<file path="config.mk">
export PLATFORM = ihp-sg13g2
export DESIGN_NAME = uart_tx_fifo
export DESIGN_NICKNAME = d
export VERILOG_FILES = /design/src/rtl/uart_tx_fifo.sv
export SDC_FILE = /design/constraint.sdc
export NUM_CORES = 1
export LEC_CHECK = 0
export BUFFER_PORTS_ARGS = -buffer_cell sg13g2_buf_2
export CELL_PAD_IN_SITES_DETAIL_PLACEMENT = 0
export CELL_PAD_IN_SITES_GLOBAL_PLACEMENT = 1
export CORE_UTILIZATION = 48
export CTS_CLUSTER_SIZE = 5
export DETAILED_ROUTE_END_ITERATION = 10
export PLACE_DENSITY_LB_ADDON = 0.3
export SLEW_MARGIN = 15
export SYNTH_ARGS = -nofsm -noshare
export SYNTH_HDL_FRONTEND = slang
export SYNTH_SLANG_ARGS = --single-unit
</file>
<file path="constraint.sdc">
create_clock -name clk -period 3.3 [get_ports clk]
set_input_delay 0.33 -clock clk [delete_from_list [all_inputs] [get_ports clk]]
set_output_delay 0.33 -clock clk [all_outputs]
set_load 0.02 [all_outputs]
</file>
<file path="src/rtl/uart_tx_fifo.sv">
// UART transmitter fed by a power-of-two byte FIFO; frame format and baud
// divisor are latched when each byte is popped and held for its whole frame.
module uart_tx_fifo #(
  parameter int unsigned FIFO_DEPTH = 16,
  parameter int unsigned DIV_W      = 16
) (
  input  logic                          clk,
  input  logic                          rst,
  output logic                          tx,
  input  logic [DIV_W-1:0]              baud_div,
  input  logic [1:0]                    data_size,
  input  logic                          parity_en,
  input  logic [1:0]                    parity_mode,
  input  logic                          stop_bit_size,
  input  logic [7:0]                    data,
  input  logic                          send,
  output logic                          ready,
  output logic                          busy,
  output logic [$clog2(FIFO_DEPTH):0]   fifo_count,
  output logic                          overflow
);

  localparam int unsigned AW = $clog2(FIFO_DEPTH);
  localparam logic [AW:0] FULL_CNT = FIFO_DEPTH[AW:0];

  typedef enum logic [2:0] {IDLE, START, DATA, PARITY, STOP} state_t;

  state_t           state, state_d;
  logic [7:0]       mem [FIFO_DEPTH];
  logic [AW-1:0]    wr_ptr, rd_ptr;
  logic [AW:0]      count;
  logic             full, empty, push, pop;
  logic [DIV_W-1:0] cnt, cnt_d, div_r;
  logic [2:0]       bit_idx, bit_idx_d, last_idx;
  logic             stop_idx, stop_idx_d;
  logic [7:0]       frame, par_mask;
  logic [1:0]       size_r, mode_r;
  logic             par_en_r, stop2_r;
  logic             par_bit, tx_d, bit_end;

  assign full       = (count == FULL_CNT);
  assign empty      = (count == '0);
  assign push       = send && !full;
  assign ready      = !full;
  assign busy       = (state != IDLE) || !empty;
  assign fifo_count = count;
  assign bit_end    = (cnt == '0);
  assign last_idx   = {1'b0, size_r} + 3'd4;
  assign par_mask   = 8'hFF >> (2'd3 - size_r);

  always_comb begin
    par_bit = 1'b0;
    case (mode_r)
      2'b11:   par_bit = ~^(frame & par_mask);
      2'b10:   par_bit = ^(frame & par_mask);
      2'b01:   par_bit = 1'b1;
      default: par_bit = 1'b0;
    endcase
  end

  // Every bit boundary reloads the down-counter; a pop reloads from the live
  // baud_div because div_r only captures it on that same edge.
  always_comb begin
    state_d    = state;
    cnt_d      = cnt;
    bit_idx_d  = bit_idx;
    stop_idx_d = stop_idx;
    pop        = 1'b0;
    if (state != IDLE && !bit_end) cnt_d = cnt - DIV_W'(1);
    case (state)
      IDLE: begin
        if (!empty) begin
          pop     = 1'b1;
          state_d = START;
          cnt_d   = baud_div;
        end
      end
      START: begin
        if (bit_end) begin
          state_d   = DATA;
          bit_idx_d = '0;
          cnt_d     = div_r;
        end
      end
      DATA: begin
        if (bit_end) begin
          cnt_d = div_r;
          if (bit_idx == last_idx) begin
            state_d    = par_en_r ? PARITY : STOP;
            stop_idx_d = 1'b0;
          end else begin
            bit_idx_d = bit_idx + 3'd1;
          end
        end
      end
      PARITY: begin
        if (bit_end) begin
          state_d    = STOP;
          stop_idx_d = 1'b0;
          cnt_d      = div_r;
        end
      end
      STOP: begin
        if (bit_end) begin
          if (stop2_r && !stop_idx) begin
            stop_idx_d = 1'b1;
            cnt_d      = div_r;
          end else if (!empty) begin
            pop     = 1'b1;
            state_d = START;
            cnt_d   = baud_div;
          end else begin
            state_d = IDLE;
          end
        end
      end
      default: state_d = IDLE;
    endcase
  end

  always_comb begin
    tx_d = 1'b1;
    case (state_d)
      START:   tx_d = 1'b0;
      DATA:    tx_d = frame[bit_idx_d];
      PARITY:  tx_d = par_bit;
      default: tx_d = 1'b1;
    endcase
  end

  always_ff @(posedge clk) begin
    if (rst) begin
      state    <= IDLE;
      tx       <= 1'b1;
      cnt      <= '0;
      bit_idx  <= '0;
      stop_idx <= 1'b0;
      wr_ptr   <= '0;
      rd_ptr   <= '0;
      count    <= '0;
      overflow <= 1'b0;
    end else begin
      state    <= state_d;
      tx       <= tx_d;
      cnt      <= cnt_d;
      bit_idx  <= bit_idx_d;
      stop_idx <= stop_idx_d;
      overflow <= send && full;
      if (push) wr_ptr <= wr_ptr + AW'(1);
      if (pop)  rd_ptr <= rd_ptr + AW'(1);
      case ({push, pop})
        2'b10:   count <= count + (AW+1)'(1);
        2'b01:   count <= count - (AW+1)'(1);
        default: count <= count;
      endcase
    end
  end

  always_ff @(posedge clk) begin
    if (!rst && push) mem[wr_ptr] <= data;
    if (!rst && pop) begin
      frame    <= mem[rd_ptr];
      div_r    <= baud_div;
      size_r   <= data_size;
      par_en_r <= parity_en;
      mode_r   <= parity_mode;
      stop2_r  <= stop_bit_size;
    end
  end

endmodule

</file>
==> results of run 1 <==
[power by group]
group	internal (uW)	switching [uW]
Clock	1440	714
Combinational	1020	917
Sequential	3950	235
[Yosys cell counts (2+ instances only)]
cell      count  area [um2]
dfrbpq_1    196        9600
nor2_2        2        21.8
nand2_1      43         312
nor2_1       31         225
xor2_1        9         131
nand2b_1     15         136
inv_1        20         109
a22oi_1      17         184
mux2_1      153        2780
mux4_1       41        1560
or4_1         3        43.5
or3_1         5        63.5
buf_2        18         163
a21o_1        5        63.5
and3_1        5        63.5
a221oi_1      5        72.6
xnor2_1      15         218
a21oi_1      25         227
and2_1        5        45.4
nor4_1        6        65.3
nor3_1        8        72.6
or2_1         2        18.1
o21ai_1      40         363
nand4_1       8        87.1
nand3_1      18         163
buf_4         3        43.5
nor2b_1      10        90.7
buf_1        54         392
[final cells by class]
cell class | instances | area (um2) | share of cell area, %
inverter | 20 | 109 | 0.532
sequential | 196 | 9600 | 46.9
clock buffer | 49 | 1500 | 7.35
multi-input combinational | 477 | 7090 | 34.7
tie | 196 | 1420 | 6.95
clock inverter | 4 | 21.8 | 0.106
timing repair buffer | 88 | 713 | 3.48
[cells by family (layout without fill, tap and decap cells)]
group / after synthesis / after routing
buffers and inverters: 95 / 161
other: 1 / 196
AOI/OAI and AO/OA: 92 / 92
muxes: 194 / 194
DFF: 196 / 196
xor gates and xnor gates: 24 / 24
and+or+nand+nor: 167 / 167
[metal layers]
metal   GRT usage [%]  vias to the layer above  routed length (um)
Metal2           18.3                     2700               15100
Metal5              0                        -                   0
Metal4         0.0172                        0                 479
Metal3           11.7                       67               12100
Metal1              -                     3280                   -
[through the flow]
step	instance area [um2]	utilization, %	setup slack (ns)
after CTS	20500	57.0	1.19
final	20500	57.0	1.19
after floorplan	18800	-	1.68
after global routing	20500	57.0	1.01
after detailed placement	18900	52.7	1.20
after global placement	18900	52.7	1.29
[cells in the final DEF, fill, tap and decap left out, types with 18 or more instances in the layout]
master | synthesis | final
nor2_1 | 31 | 31
buf_2 | 18 | 41
inv_1 | 20 | 24
mux4_1 | 41 | 41
nand2_1 | 43 | 43
tiehi | 1 | 196
mux2_1 | 153 | 153
nand3_1 | 18 | 18
buf_1 | 54 | 47
a21oi_1 | 25 | 25
o21ai_1 | 40 | 40
buf_8 | 0 | 33
dfrbpq_1 | 196 | 196
[how the worst max path moves through the flow]
stage                             start            end  slack (ns)  cells past startpoint
after floorplan           fifo_count[0]  fifo_count[4]        1.68                      9
after global placement          cnt[10]       div_r[7]        1.29                      8
after detailed placement        cnt[10]       div_r[7]        1.20                      8
after CTS                       cnt[10]       div_r[7]        1.19                      8
after global routing            cnt[10]         cnt[8]        1.01                      7
final                           cnt[10]       div_r[7]        1.19                      8
[sequential cells by signal, summed over array words and instances (netlist names)]
signal / flops
bit_idx: 3
cnt: 16
div_r: 16
fifo_count: 5
frame: 8
mem: 128
mode_r: 2
overflow: 1
par_en_r: 1
rd_ptr: 4
size_r: 2
state: 3
stop2_r: 1
stop_idx: 1
tx: 1
wr_ptr: 4
[worst register-to-register path: cells and delay by family (launching register included)]
kind / cells / stage delay [ns]
compound gates: 1 / 0.22
buf+inv: 2 / 0.50
flops: 1 / 0.19
mux: 1 / 0.22
simple gates: 4 / 0.86
==> results.md, run 1 <==
- Mean Syn Cell Area: 22.6 um2
- Maximum vdd drop: 5.91 mV
- Die Height: 225 um
- Worst Hold Launch: parity_en
- Io pins: 42
- HP Class: in -> reg
- Port bufs: 41
- Min Tclk post-route: 2.11 ns
- # hold bufs at CTS: 0
- Cell Area, Synth: 17400 um2
- Yosys warns: 1
- Nature of the critical path endpoint: flip-flop
- Post-Layout Cell Count: 1030
- Maxcap violations: 0
- N_diodes: 0
- Root Buffer: buf_8
- Num rows: 50
- WP data arrival: 2.36 ns
- Share of layout cells above drive strength 1: 9.32%
- Xor/xnor share of the synthesized area: 2.00%
- H-tree depth: 5
- RSZ-0062 raised after global routing: no
- CP Max Fanout: 8
- CP delay by family, top: simple AND/OR/NAND/NOR gates
- Die X: 225 um
- Max-slew violations: 0
- Gpl congestion: 0.459
- First-pass DRT Iterations: 4
- Mux contribution to synthesized area: 24.9%
- R2R Path End: div_r[7]
- Register bit total from synthesis: 196
- Vias in the first global route: 6521
- Outcome: finished, violations left
- Initial antenna violation count: 0
- PwrDens: 405 nW/um2
- Complex-gate fraction of the synthesized area: 5.23%
- DR vias: 6047
- Antenna-violating nets left: 0
- Worst reg-to-reg path cell count: 8
- Fmax: 475 MHz
- Setup bufs post-CTS: 0
- Final Hold Viols: 0
- WL final: 27700 um
- Synthesized instance count: 769
- Avg Vias per Cell: 5.87
- Failing checks: fanout limit
- Max-fanout violation count: 1
- Core area: 35900 um2
- Placed insts: 977
- Worst Hold Depth: 3
- DRT iter0 DRCs: 279
- Die area: 50800 um2
- CP dominant cell by count: buf_1
- Crit-path cells: nor4_1 -> and4_1 -> nand3_1 -> a21o_1 -> nor2_2 -> buf_1 -> buf_1 -> mux2_1
- Reg clk slew, reported paths: 0.03 ns
- Rel. slew slack: 75.7%
- Largest net degree at the start of global routing: 17
- Filler cell count: 1836
- Layout Nets: 1061
- CP bufs+invs: 2
- DR WL/cell: 26.9 um
- Crit path launch type: flip-flop
- FF-to-FF Start: cnt[10]
- Fin crit share: 63.8%
- Worst Max-Slew Pin Slew: 0.609 ns
- CTS tree: built
- Largest family of logic cells by synthesized area: multiplexers
- Simple-Gate Fraction of Synth Area: 8.60%
- Clk sinks: 196
- Clock Path Buffers: 3
- Final setup fails: 0
- Initial Util: 48.5%
- Worst skew pair latency: 0.37 ns
- WP data required: 3.55 ns
- Syn-to-layout area delta: 17.5%
- Tapcell Cnt: 0
- Max Clock Skew: 0.00571 ns
- Worst Setup Path Type: reg -> reg
- Total grt overflow: 0
- First-pass GRT wire length: 43600 um
- CTS resizes: 0
- Total track usage: 7.35%
- WHS: 0.131 ns
- R2r setup slk: 1.19 ns
- Post-synthesis sequential area ratio: 55.2%
- Netlist cell types: 35
- WHS Endpoint: par_en_r
- Total CTS buffers: 49
- TNS Setup: 0 ns
- Lkg Pwr: 1.09 uW
- Critical path's slowest cell: nor4_1
- DRC viols: 0
- Max incr delay on CP: 0.29 ns
- Top_reg_cell synth: dfrbpq_1
- Overall Power: 8280 uW
- Dpl hpwl: 20900 um
Note: power is estimated with default switching activity, not from simulation.
==> run 2, diff against run 1 <==
- ABC_AREA: default -> 1
- clock period: 3.3 -> 2.1 ns (I/O delays scaled with it)
==> results.md, run 2 <==
- Outcome: finished, violations left (unchanged)
- Failing checks: fanout limit (unchanged)
- Max-fanout violation count: 1 (unchanged)
- Largest regs: mem: 128 flops, cnt: 16 flops, div_r: 16 flops (unchanged)
- Synth area leader: dfrbpq_1 (unchanged)
- Core area: 36400 um2 (was 35900 um2)
- WL final: 31300 um (was 27700 um)
- TNS Setup: 0 ns (unchanged)
- Avg Vias per Cell: 5.58 (was 5.87)
- Antenna-violating nets left: 0 (unchanged)
- Final Worst Setup Slack: 0.287 ns (was 1.19 ns)
- Complex-gate fraction of the synthesized area: 12.3% (was 5.23%)
- Largest net degree at the start of global routing: 17 (unchanged)
- Die Height: 228 um (was 225 um)
- CP Max Fanout: 8 (unchanged)
- Most frequent cells in the layout: dfrbpq_1 (196), tiehi (196), mux2_1 (116), o21ai_1 (97), nand2_1 (90) (was dfrbpq_1 (196), tiehi (196), mux2_1 (153), buf_1 (47), nand2_1 (43))
- Placed insts: 1238 (was 977)
- Power share of the clock group: 26.6% (was 26.0%)
- Root Buffer: buf_8 (unchanged)
- HP Class: in -> reg (unchanged)
- Nature of the critical path endpoint: flip-flop (unchanged)
- Crit-path cells: nand2b_2 -> nor2_2 -> nand2_2 -> nand2_2 -> nor2_2 -> nand3_1 -> nor3_2 -> buf_1 -> nand2_1 -> o21ai_1 (was nor4_1 -> and4_1 -> nand3_1 -> a21o_1 -> nor2_2 -> buf_1 -> buf_1 -> mux2_1)
- Max Clock Skew: 0.00734 ns (was 0.00571 ns)
- Maxcap violations: 0 (unchanged)
- Num rows: 50 (unchanged)
- Total track usage: 8.17% (was 7.35%)
- Max FFs per register: 128 (unchanged)
- Initial antenna violation count: 0 (unchanged)
- Top_reg_cell synth: dfrbpq_1 (unchanged)
- Initial Util: 49.2% (was 48.5%)
- FF-to-FF Start: fifo_count[0] (was cnt[10])
- WP data arrival: 2.05 ns (was 2.36 ns)
- R2R Path End: mem[5][3] (was div_r[7])
- Max incr delay on CP: 0.32 ns (was 0.29 ns)
- Vias in the first global route: 7634 (was 6521)
- Io pins: 42 (unchanged)
- Synthesized instance count: 992 (was 769)
- Internal: 9640 uW (was 6410 uW)
- Xor/xnor share of the synthesized area: 0.892% (was 2.00%)
- Share of layout cells above drive strength 1: 13.0% (was 9.32%)
- Worst skew pair latency: 0.38 ns (was 0.37 ns)
- DR vias: 7258 (was 6047)
- Gpl congestion: 0.454 (was 0.459)
- R2r setup slk: 0.29 ns (was 1.19 ns)
- Sequential share of power: 50.8% (was 50.6%)
- Fmax: 552 MHz (was 475 MHz)
- DR WL/cell: 24.0 um (was 26.9 um)
- Layout Nets: 1331 (was 1061)
- Reg clk slew, reported paths: 0.03 ns (about the same)
- Worst reg-to-reg path cell count: 10 (was 8)
- DRT iter0 DRCs: 330 (was 279)
- Fin crit share: 86.3% (was 63.8%)
- RSZ-0062 raised after global routing: no (unchanged)
- First-pass DRT Iterations: 4 (unchanged)
- Simple-Gate Fraction of Synth Area: 14.0% (was 8.60%)
- Dpl hpwl: 23800 um (was 20900 um)
- Final setup fails: 0 (unchanged)
- Final Hold Viols: 0 (unchanged)
- Multi-input logic area: 6970 um2 (was 7090 um2)
- WHS Endpoint: mem[9][2] (was par_en_r)
- Netlist cell types: 34 (was 35)
- Register bit total from synthesis: 196 (unchanged)
- Post-synthesis sequential area ratio: 53.6% (was 55.2%)
- Switching Fraction: 24.5% (was 22.5%)
- Sw power: 3130 uW (was 1870 uW)
- Min Tclk post-route: 1.81 ns (was 2.11 ns)
- Top cells by count, synth: dfrbpq_1 (196), mux2_1 (116), o21ai_1 (97), nand2_1 (90), a21oi_1 (87) (was dfrbpq_1 (196), mux2_1 (153), buf_1 (54), nand2_1 (43), mux4_1 (41))
- Clk sinks: 196 (unchanged)
- Pre-CTS setup slack: 0.315 ns (was 1.20 ns)
- CTS tree: built (unchanged)
- Post-synth top area share: 53.6% (was 55.2%)
- Max-slew violations: 0 (unchanged)
- Die area: 52100 um2 (was 50800 um2)
- Worst Setup Path Type: reg -> reg (unchanged)
- PwrDens: 604 nW/um2 (was 405 nW/um2)
- Comb pwr share: 22.7% (was 23.4%)
- DRC viols: 0 (unchanged)
- Critical path's slowest cell: nor3_2 (was nor4_1)
- Largest cells by area after synthesis: dfrbpq_1 (54%), mux2_1 (12%), o21ai_1 (4.9%) (was dfrbpq_1 (55%), mux2_1 (16%), mux4_1 (9.0%))
- Biggest register: mem (unchanged)
- Port bufs: 41 (unchanged)
- Cell Area, Synth: 17900 um2 (was 17400 um2)
- Maximum vdd drop: 25.4 mV (was 5.91 mV)
- Register area: 9600 um2 (unchanged)
- Mux contribution to synthesized area: 11.8% (was 24.9%)
- Worst Max-Slew Pin Slew: 0.444 ns (was 0.609 ns)
- WP data required: 2.34 ns (was 3.55 ns)
- Clock Path Buffers: 3 (unchanged)
- Die X: 228 um (was 225 um)
- Cell with the most instances after synthesis: dfrbpq_1 (unchanged)
- Rel. slew slack: 82.3% (was 75.7%)
- Filler cell count: 1879 (was 1836)
- Total CTS buffers: 49 (unchanged)
- Area post-placement: 19500 um2 (was 18900 um2)
- Tapcell Cnt: 0 (unchanged)
- Syn-to-layout area delta: 18.2% (was 17.5%)
- Largest family of logic cells by synthesized area: simple AND/OR/NAND/NOR gates (was multiplexers)
- Crit path launch type: flip-flop (unchanged)
- First-pass GRT wire length: 49800 um (was 43600 um)
- Lkg Pwr: 1.08 uW (was 1.09 uW)
- Mean Syn Cell Area: 18.1 um2 (was 22.6 um2)
- Worst Hold Depth: 3 (unchanged)
- Total grt overflow: 0 (unchanged)
- Worst Hold Launch: data[2] (was parity_en)
- Post-Layout Cell Count: 1300 (was 1030)
- N_diodes: 0 (unchanged)
- H-tree depth: 5 (unchanged)
- Yosys warns: 1 (unchanged)
- Design Area, Final: 21200 um2 (was 20500 um2)
[run 2: worst max-delay path by stage]
stage                              from        end  slack (ns)
after CTS                 fifo_count[0]  mem[5][3]        0.28
after floorplan           fifo_count[0]  mem[0][2]        0.61
after global routing      fifo_count[0]  mem[1][3]        0.07
after detailed placement  fifo_count[0]  mem[1][4]        0.32
after global placement        rd_ptr[1]   frame[7]        0.34
final                     fifo_count[0]  mem[5][3]        0.29
[run 2: cell families (layout without fill, tap and decap cells)]
kind of cell,count (synthesis),count (layout)
xor gates and xnor gates,11,11
DFF,196,196
AOI/OAI and AO/OA,227,227
and+or+nand+nor,279,279
buffers and inverters,162,275
other,1,196
muxes,116,116
[run 2: area by class of cell]
cell class / instances / share of cell area (%)
Tie cell: 196 / 6.72
Timing Repair Buffer: 134 / 5.37
Clock inverter: 4 / 0.103
Multi-Input combinational cell: 633 / 32.9
Inverter: 88 / 2.41
Clock buffer: 49 / 7.11
Sequential cell: 196 / 45.4
[run 2: per-stage QoR]
step	power, uW	hold WS [ns]	utilization (%)
floorplan	8770	0.277	-
global placement	9400	0.289	53.6
detailed placement	9440	0.294	53.6
CTS	12900	0.00368	58.0
global route	13400	0.000832	58.2
finish	12800	0.0325	58.2
[run 2: critical path, delay by kind of cell (launching register included)]
kind | cells | cell delay [ns]
AND/OR/NAND/NOR | 8 | 1.13
flip-flops | 1 | 0.25
AO/OA/AOI/OAI | 1 | 0.05
buffers and inverters | 1 | 0.24
[run 2: layer usage]
layer	up-vias	routed length (um)	track usage, %
Metal4	4	747	0.101
Metal2	3216	16200	19.7
Metal3	100	14300	13.5
Metal5	-	51	0
Metal1	3938	-	-
[run 2: timing repair]
action,CTS,global route
setup buffers,0,0
hold endpoints to repair,7,3
hold buffers,6,3
gates resized for setup,0,0
[run 2: power groups by stage]
| stage | Clock [uW] | Combinational [uW] | Sequential, uW |
|---|---|---|---|
| after floorplan | 0 | 2320 | 6450 |
| after global placement | 0 | 2880 | 6520 |
| after detailed placement | 0 | 2900 | 6540 |
| after CTS | 3440 | 2930 | 6490 |
| after global routing | 3600 | 3260 | 6550 |
| final | 3390 | 2900 | 6490 |
==> run 3, diff against run 2 <==
- MAX_ROUTING_LAYER: default -> Metal4
- SLEW_MARGIN: 15 -> default
==> results.md, run 3 (synthesis results as in run 2) <==
- Fin crit share: 86.4% (was 86.3%)
- Failing checks: fanout limit (unchanged)
- Setup bufs post-CTS: 0 (unchanged)
- Largest regs: mem: 128 flops, cnt: 16 flops, div_r: 16 flops (unchanged)
- Avg Vias per Cell: 5.60 (was 5.58)
- Wl on Metal2: 16600 um (was 16200 um)
- DRT iter0 DRCs: 322 (was 330)
- Fmax: 551 MHz (was 552 MHz)
- Root Buffer: buf_8 (unchanged)
- Nature of the critical path endpoint: flip-flop (unchanged)
- CTS resizes: 0 (unchanged)
- Max-slew violations: 0 (unchanged)
- Total track usage: 11.3% (was 8.17%)
- Metal3 Wirelength: 14300 um (about the same)
- Total grt overflow: 0 (unchanged)
- Gpl congestion: 0.556 (was 0.454)
- Placed insts: 1238 (unchanged)
- First-pass GRT wire length: 49900 um (was 49800 um)
- Worst Max-Slew Pin Slew: 0.447 ns (was 0.444 ns)
- Maximum vdd drop: 25.4 mV (about the same)
- Reg clk slew, reported paths: 0.03 ns (about the same)
- Layout Nets: 1331 (unchanged)
- DR vias: 7281 (was 7258)
- Rel. slew slack: 82.2% (was 82.3%)
- Post-Layout Cell Count: 1300 (unchanged)
- Worst Setup Path Type: reg -> reg (unchanged)
- DRC viols: 0 (unchanged)
- WP data arrival: 2.06 ns (was 2.05 ns)
- Core area: 36400 um2 (unchanged)
- Max Clock Skew: 0.00795 ns (was 0.00734 ns)
- Maxcap violations: 0 (unchanged)
- DR WL Metal4: 400 um (was 747 um)
- Total CTS buffers: 49 (unchanged)
- PwrDens: 604 nW/um2 (about the same)
- Tapcell Cnt: 0 (unchanged)
- Final core utilization: 58.2% (unchanged)
- Io pins: 42 (unchanged)
- Vias in the first global route: 7691 (was 7634)
- Lkg Pwr: 1.08 uW (unchanged)
- Max FFs per register: 128 (unchanged)
- WP data required: 2.34 ns (about the same)
- Syn-to-layout area delta: 18.2% (unchanged)
- HP Class: in -> reg (unchanged)
- Worst skew pair latency: 0.38 ns (about the same)
- Initial antenna violation count: 0 (unchanged)
- Initial Util: 49.2% (unchanged)
- Antenna-violating nets left: 0 (unchanged)
- Die X: 228 um (unchanged)
- H-tree depth: 5 (unchanged)
- Clk sinks: 196 (unchanged)
- CTS tree: built (unchanged)
- Largest net degree at the start of global routing: 17 (unchanged)
- DR WL/cell: 24.1 um (was 24.0 um)
- Final Hold Viols: 0 (unchanged)
- Design Area, Final: 21200 um2 (unchanged)
- Min Tclk post-route: 1.81 ns (about the same)
- RSZ-0062 raised after global routing: no (unchanged)
- WHS: 0.0288 ns (was 0.0325 ns)
- Area post-placement: 19500 um2 (unchanged)
- Crit path launch type: flip-flop (unchanged)
- WL final: 31300 um (about the same)
- TNS Setup: 0 ns (unchanged)
- Most frequent cells in the layout: dfrbpq_1 (196), tiehi (196), mux2_1 (116), o21ai_1 (97), nand2_1 (90) (unchanged)
- N_diodes: 0 (unchanged)
- Share of layout cells above drive strength 1: 13.0% (unchanged)
- Biggest register: mem (unchanged)
- Die Height: 228 um (unchanged)
- First-pass DRT Iterations: 4 (unchanged)
- # hold bufs at CTS: 6 (unchanged)
- Outcome: finished, violations left (unchanged)
- Clock Path Buffers: 3 (unchanged)
- CP Max Fanout: 8 (unchanged)
- Final setup fails: 0 (unchanged)
- Num rows: 50 (unchanged)
- Die area: 52100 um2 (unchanged)
- Max-fanout violation count: 1 (unchanged)
- Filler cell count: 1879 (unchanged)
- Dpl hpwl: 23800 um (unchanged)
- Port bufs: 41 (unchanged)
-- run 3: report_power, final --
group          internal, uW  switching, uW
Clock                  2270           1130
Combinational          1200           1700
Sequential             6170            316
Total                  9640           3140
-- run 3: cell type report --
| type | count | area (um2) | share of cell area [%] |
|---|---|---|---|
| clock buffers | 49 | 1500 | 7.11 |
| inverters | 88 | 510 | 2.41 |
| multi-input cells | 633 | 6970 | 32.9 |
| tie cells | 196 | 1420 | 6.72 |
| clock inverters | 4 | 21.8 | 0.103 |
| repair buffers | 134 | 1140 | 5.37 |
| flip-flops and latches | 196 | 9600 | 45.4 |
-- run 3: routing by layer --
layer	vias to the layer above	GRT usage, %	share of wire, %
Metal2	3258	19.6	53
Metal5	-	-	0
Metal4	0	0.101	1.3
Metal1	3939	-	-
Metal3	84	13.6	46
-- run 3: critical path, cell delays in order (launching register included) --
cell and delay [ns]:
dfrbpq_1 0.25, nand2b_2 0.14, nor2_2 0.04, nand2_2 0.05, nand2_2 0.12, nor2_2 0.08
nand3_1 0.28, nor3_2 0.34, buf_1 0.24, nand2_1 0.09, o21ai_1 0.04
-- run 3: through the flow --
step	worst slack (ns)	power (uW)
global placement	0.339	9400
detailed placement	0.315	9440
global route	0.0681	13400
finish	0.286	12800
CTS	0.276	12900
floorplan	0.615	8770
-- run 3: path summary, 6_finish.rpt --
path              slack (ns)          start  cells past startpoint          to
setup / recovery        0.29  fifo_count[0]                     10   mem[1][4]
hold / removal          0.03        data[7]                      3  mem[13][7]
setup reg to reg        0.29  fifo_count[0]                     10   mem[1][4]
hold reg to reg         0.30       div_r[0]                      2    div_r[0]
